==> src/rtl/branch_pht.sv <==
// rtl/branch_pht.sv - gshare pattern history table with 2-bit saturating counters
// Walks the table to INIT_COUNTER after reset, then predicts and trains on resolved branches.
module branch_pht #(
    parameter int         INDEX_WIDTH  = 10,
    parameter logic [1:0] INIT_COUNTER = 2'b01
) (
    input  logic                   clk,
    input  logic                   reset,
    input  logic [15:0]            fetch_pc,
    output logic [INDEX_WIDTH-1:0] pred_index,
    output logic [1:0]             pred_counter,
    output logic                   pred_taken,
    output logic                   ready,
    input  logic                   update_valid,
    input  logic [INDEX_WIDTH-1:0] update_index,
    input  logic                   update_taken
);
    localparam int ENTRIES = 1 << INDEX_WIDTH;

    typedef enum logic {
        INIT,
        READY
    } state_t;

    state_t                 state;
    logic [INDEX_WIDTH-1:0] init_ptr;
    logic [INDEX_WIDTH-1:0] ghr;
    logic [1:0]             table_mem [ENTRIES];
    logic [1:0]             upd_cur;
    logic [1:0]             upd_next;
    logic [INDEX_WIDTH-1:0] ghr_eff;
    logic                   active;

    // PC bit 0 and the upper bits do not participate in the index.
    logic unused_pc_bits;
    assign unused_pc_bits = &{1'b0, fetch_pc[15:INDEX_WIDTH+1], fetch_pc[0]};

    // Reset masks history and prediction combinationally so the reset cycle itself looks like INIT.
    assign active       = (state == READY) && !reset;
    assign ghr_eff      = reset ? '0 : ghr;
    assign pred_index   = fetch_pc[INDEX_WIDTH:1] ^ ghr_eff;
    assign pred_counter = active ? table_mem[pred_index] : INIT_COUNTER;
    assign pred_taken   = pred_counter[1];
    assign ready        = active;

    // Training re-reads the table rather than trusting the value carried down the pipe.
    always_comb begin
        upd_cur  = table_mem[update_index];
        upd_next = upd_cur;
        if (update_taken) begin
            if (upd_cur != 2'b11) upd_next = upd_cur + 2'd1;
        end else begin
            if (upd_cur != 2'b00) upd_next = upd_cur - 2'd1;
        end
    end

    always_ff @(posedge clk) begin
        if (reset) begin
            state    <= INIT;
            init_ptr <= '0;
            ghr      <= '0;
        end else begin
            case (state)
                INIT: begin
                    init_ptr <= init_ptr + 1'b1;
                    if (init_ptr == {INDEX_WIDTH{1'b1}}) state <= READY;
                end
                READY: begin
                    if (update_valid) ghr <= {ghr[INDEX_WIDTH-2:0], update_taken};
                end
                default: state <= INIT;
            endcase
        end
    end

    // Table kept reset-free so it can map onto RAM; the INIT walk provides its initial contents.
    always_ff @(posedge clk) begin
        if (!reset) begin
            if (state == INIT) begin
                table_mem[init_ptr] <= INIT_COUNTER;
            end else if (update_valid) begin
                table_mem[update_index] <= upd_next;
            end
        end
    end
endmodule

==> config.mk <==
export PLATFORM = asap7
export DESIGN_NAME = branch_pht
export DESIGN_NICKNAME = d
export VERILOG_FILES = /design/src/rtl/branch_pht.sv
export SDC_FILE = /design/constraint.sdc
export NUM_CORES = 2
export LEC_CHECK = 0
export BUFFER_PORTS_ARGS = -buffer_cell BUFx2_ASAP7_75t_R
export CAP_MARGIN = 30
export CORE_MARGIN = 2
export CORE_UTILIZATION = 45
export CORNER = BC
export DETAILED_ROUTE_END_ITERATION = 7
export GPL_TIMING_DRIVEN = 1
export PLACE_DENSITY_LB_ADDON = 0.15
export SYNTH_ARGS = -nofsm -noshare
export SYNTH_HDL_FRONTEND = slang
export SYNTH_SLANG_ARGS = --single-unit
==> constraint.sdc <==
# times in ps, capacitances in fF
create_clock -name clk -period 581 [get_ports clk]
set_input_delay 145.25 -clock clk [delete_from_list [all_inputs] [get_ports clk]]
set_output_delay 145.25 -clock clk [all_outputs]
set_load 2 [all_outputs]
==> impl_metrics.env <==
export IMPL_routed_wl_mm=84.4
export IMPL_fp_dieW_um=71.7
export IMPL_min_path_type="reg -> reg"
export IMPL_critPathLaunchType="input pin"
export IMPL_ys_warn_count=1
export IMPL_cp_end_kind="output pin"
export IMPL_p_leak_nw=1640
export IMPL_finalClockSkew_ps=18.6
export IMPL_dp_slack_ps=-110
export IMPL_overflow=0
export IMPL_critPathLaunch="reset"
export IMPL_cts_buffer_depth=4
export IMPL_setup_ws_ps=-115
export IMPL_worst_path_max_fanout=20
export IMPL_rsz0062_at_grt="true"
export IMPL_clk_pin_slew_worst_paths_ps=14
export IMPL_setup_tns_ps=-344
export IMPL_layout_nets=17700
export IMPL_min_from="table_mem[182][0]$_DFFE_PP_"
export IMPL_power_mw=13.3
export IMPL_drc=0
export IMPL_portBuffers=37
export IMPL_power_switching_mw=3.56
export IMPL_cts_buffers=123
export IMPL_route_m4_wl_mm=14.6
export IMPL_final_cell_area_mm2=0.00220
export IMPL_synth_cell_types=43
export IMPL_worstSetupPathType="in -> out"
export IMPL_avgSynthCellArea_um2=0.115
export IMPL_antenna_cells=0
export IMPL_fillerInstances=23700
export IMPL_hpwl_mm=58.4
export IMPL_pwr_density_cell_mw_per_mm2=6050
export IMPL_violations="setup timing"
export IMPL_comb_power_share_pct=16.7
export IMPL_synthesis_nets=17900
export IMPL_max_freq_ghz=1.44
export IMPL_final_max_slew_viol_count=0
export IMPL_detailed_place_area_mm2=0.00213
export IMPL_grt_pass1_wl_mm=112
export IMPL_wl_m2_mm=27.3
export IMPL_arrival_ps=550
export IMPL_synth_area_mm2=0.00206
export IMPL_dieHeight_um=71.7
export IMPL_drive_above_1_share_pct=32.8
export IMPL_vias_per_cell=10.2
export IMPL_final_antenna_net_count=0
export IMPL_grt_max_degree=126
export IMPL_drv_cap=0
export IMPL_root_buffer="BUFx16f"
export IMPL_wl_m3_mm=39.4
export IMPL_final_hold_violation_count=0
export IMPL_period_share_pct=120
export IMPL_grtUsageTotal_pct=18.6
export IMPL_cts_hold_buf=0
export IMPL_p_clk_share_pct=43.0
export IMPL_swShare_pct=26.8
export IMPL_cts_htree_levels=3
export IMPL_wire_per_inst_um=4.56
export IMPL_num_vias=189000
export IMPL_gp_congestion=0.656
export IMPL_internal_power_mw=9.76
export IMPL_clock_sinks=2069
export IMPL_slew_headroom_pct=3.40
export IMPL_die_area_mm2=0.00514
export IMPL_period_needed_ps=696
export IMPL_worst_pin_slew_ps=309
export IMPL_ios=44
export IMPL_r2r_start="table_mem[487][1]$_DFFE_PP_"
export IMPL_setup_viol=3
export IMPL_post_route_util_pct=48.3
export IMPL_cp_required_ps=436
export IMPL_start_util_pct=45.2
export IMPL_status="finished, violations left"
export IMPL_ir_drop_mv=4.77
export IMPL_drtIter0Drc=5431
export IMPL_drt_first_pass_iters=6
export IMPL_synth_seq_cells=2069
export IMPL_core_rowCount=250
export IMPL_area_growth_pct=6.80
export IMPL_yosysSeqAreaShare_pct=29.3
export IMPL_cts_tree="built"
export IMPL_core_area_mm2=0.00456
export IMPL_seq_power_share_pct=40.3
export IMPL_first_global_vias=148000
export IMPL_clk_latency_ps=115
export IMPL_syn_inst=17900
==> metrics by stage <==
stage,hold WS (ps),instances
final,47.2,18500
after global placement,46.6,18300
after floorplan,45.6,17900
after CTS,46.3,18500
after global routing,48.6,18500
after detailed placement,46.9,18300
==> logic make-up after synthesis <==
| family | count (synthesis) | synth area share (%) |
|---|---|---|
| AND/OR/NAND/NOR | 4884 | 20.8 |
| flip-flops | 2069 | 29.3 |
| AO/OA/AOI/OAI | 7818 | 39.6 |
| adder cells (fa/ha/maj) | 2 | 0.0127 |
| XOR/XNOR | 10 | 0.0778 |
| buffers and inverters | 3135 | 10.2 |
==> final timing paths <==
| path | slack (ps) | cells after the start | end |
|---|---|---|---|
| min reg2reg | 47 | 2 | table_mem[182][0]$_DFFE_PP_ |
| max | -115 | 16 | pred_counter[0] |
| max reg2reg | 140 | 13 | table_mem[30][1]$_DFFE_PP_ |
| min | 47 | 2 | table_mem[182][0]$_DFFE_PP_ |
==> state kept, by name (all words and copies together) (netlist names) <==
register and cells:
state 1, init_ptr 10, table_mem 2048, ghr 10
==> synthesized netlist by cell type, drive strengths merged <==
cell / n / area, µm²
AND3: 1933 / 169
OA221: 13 / 3.03
AOI22: 3 / 0.437
AOI211: 196 / 34.3
AO33: 30 / 4.37
XNOR2: 1 / 0.160
NAND2: 776 / 67.9
AND4: 12 / 1.22
NOR3: 1 / 0.160
AO22: 1 / 0.131
OR2: 150 / 13.1
OA33: 33 / 4.81
OAI22: 7 / 1.02
NAND3: 1 / 0.160
AO32: 24 / 2.80
AO221: 63 / 9.19
AO21: 2942 / 257
BUF: 2310 / 174
OA222: 2 / 0.350
OA22: 15 / 2.19
NOR2: 154 / 13.5
MAJ: 2 / 0.262
OR3: 1371 / 120
OAI21: 797 / 93.0
OA31: 1 / 0.219
OA21: 1821 / 186
OR4: 114 / 11.6
AO31: 2 / 0.467
DFFHQN: 2069 / 603
AND2: 369 / 32.3
OR5: 2 / 0.233
XOR2: 9 / 1.44
AND5: 1 / 0.117
OA211: 1141 / 133
INV: 825 / 36.1
AOI21: 723 / 84.3
AOI221: 4 / 0.816
==> routing by layer <==
layer | GRT usage, % | share of wire (%) | vias to the layer above
M1 | - | - | 63300
M2 | 41.4 | 32 | 106000
M3 | 36.8 | 47 | 18000
M4 | 8.50 | 17 | 1704
M5 | 4.14 | 3.6 | 89
M6 | 0.0203 | 0.087 | 14
M7 | 0.0801 | 0.065 | -
==> power by group through the flow <==
stage | Combinational (mW) | Clock (mW) | Sequential [mW]
2_1_floorplan | 1.56 | 0 | 5.56
3_3_place_gp | 2.16 | 0 | 5.56
3_5_place_dp | 2.16 | 0 | 5.56
4_1_cts | 2.17 | 5.69 | 5.38
5_1_grt | 2.24 | 5.85 | 5.36
6_report | 2.23 | 5.73 | 5.37
==> cells in the final DEF (no fill, tap or decap), types with 196 or more instances in the layout <==
cell type	n
AOI211x1	196
OR3x1	1361
OA21x2	1821
BUFx6f	750
DFFHQNx1	2068
AO21x1	2940
OAI21x1	797
BUFx3	1082
AND3x1	1924
INVx1	815
NAND2x1	735
AND2x2	366
AOI21x1	723
OA211x2	1141
==> final cells by class <==
class                           instances  area, µm²  area share, %
Tap cell                              752       21.9          0.996
Timing Repair Buffer                 1910        216           9.83
Clock inverter                         36       4.13          0.187
Sequential cell                      2069        603           27.4
Timing Repair inverter                  1     0.0875        0.00397
Clock buffer                          186       66.7           3.03
Multi-Input combinational cell      12700       1250           56.9
Inverter                              825       36.6           1.66
==> worst max-delay path: stages <==
cell and delay, ps:
BUFx3 14, BUFx6f 18, OR3x4 43, AND2x4 26
INVx8 14, BUFx12f 19, OA211x2 29, OAI21x1 7
OA211x2 28, OR3x1 24, AO33x2 34, OA21x2 23
OR3x1 24, NAND2x1 17, OA22x2 28, BUFx3 17
==> timing repair <==
action                                  4_1_cts  5_1_grt
cloned                                        5        2
pin swaps                                    15        4
setup buffers                                 9        1
endpoints found under the setup margin        3        3
resized for setup                            53        8
(Power assumes the default switching activity.)
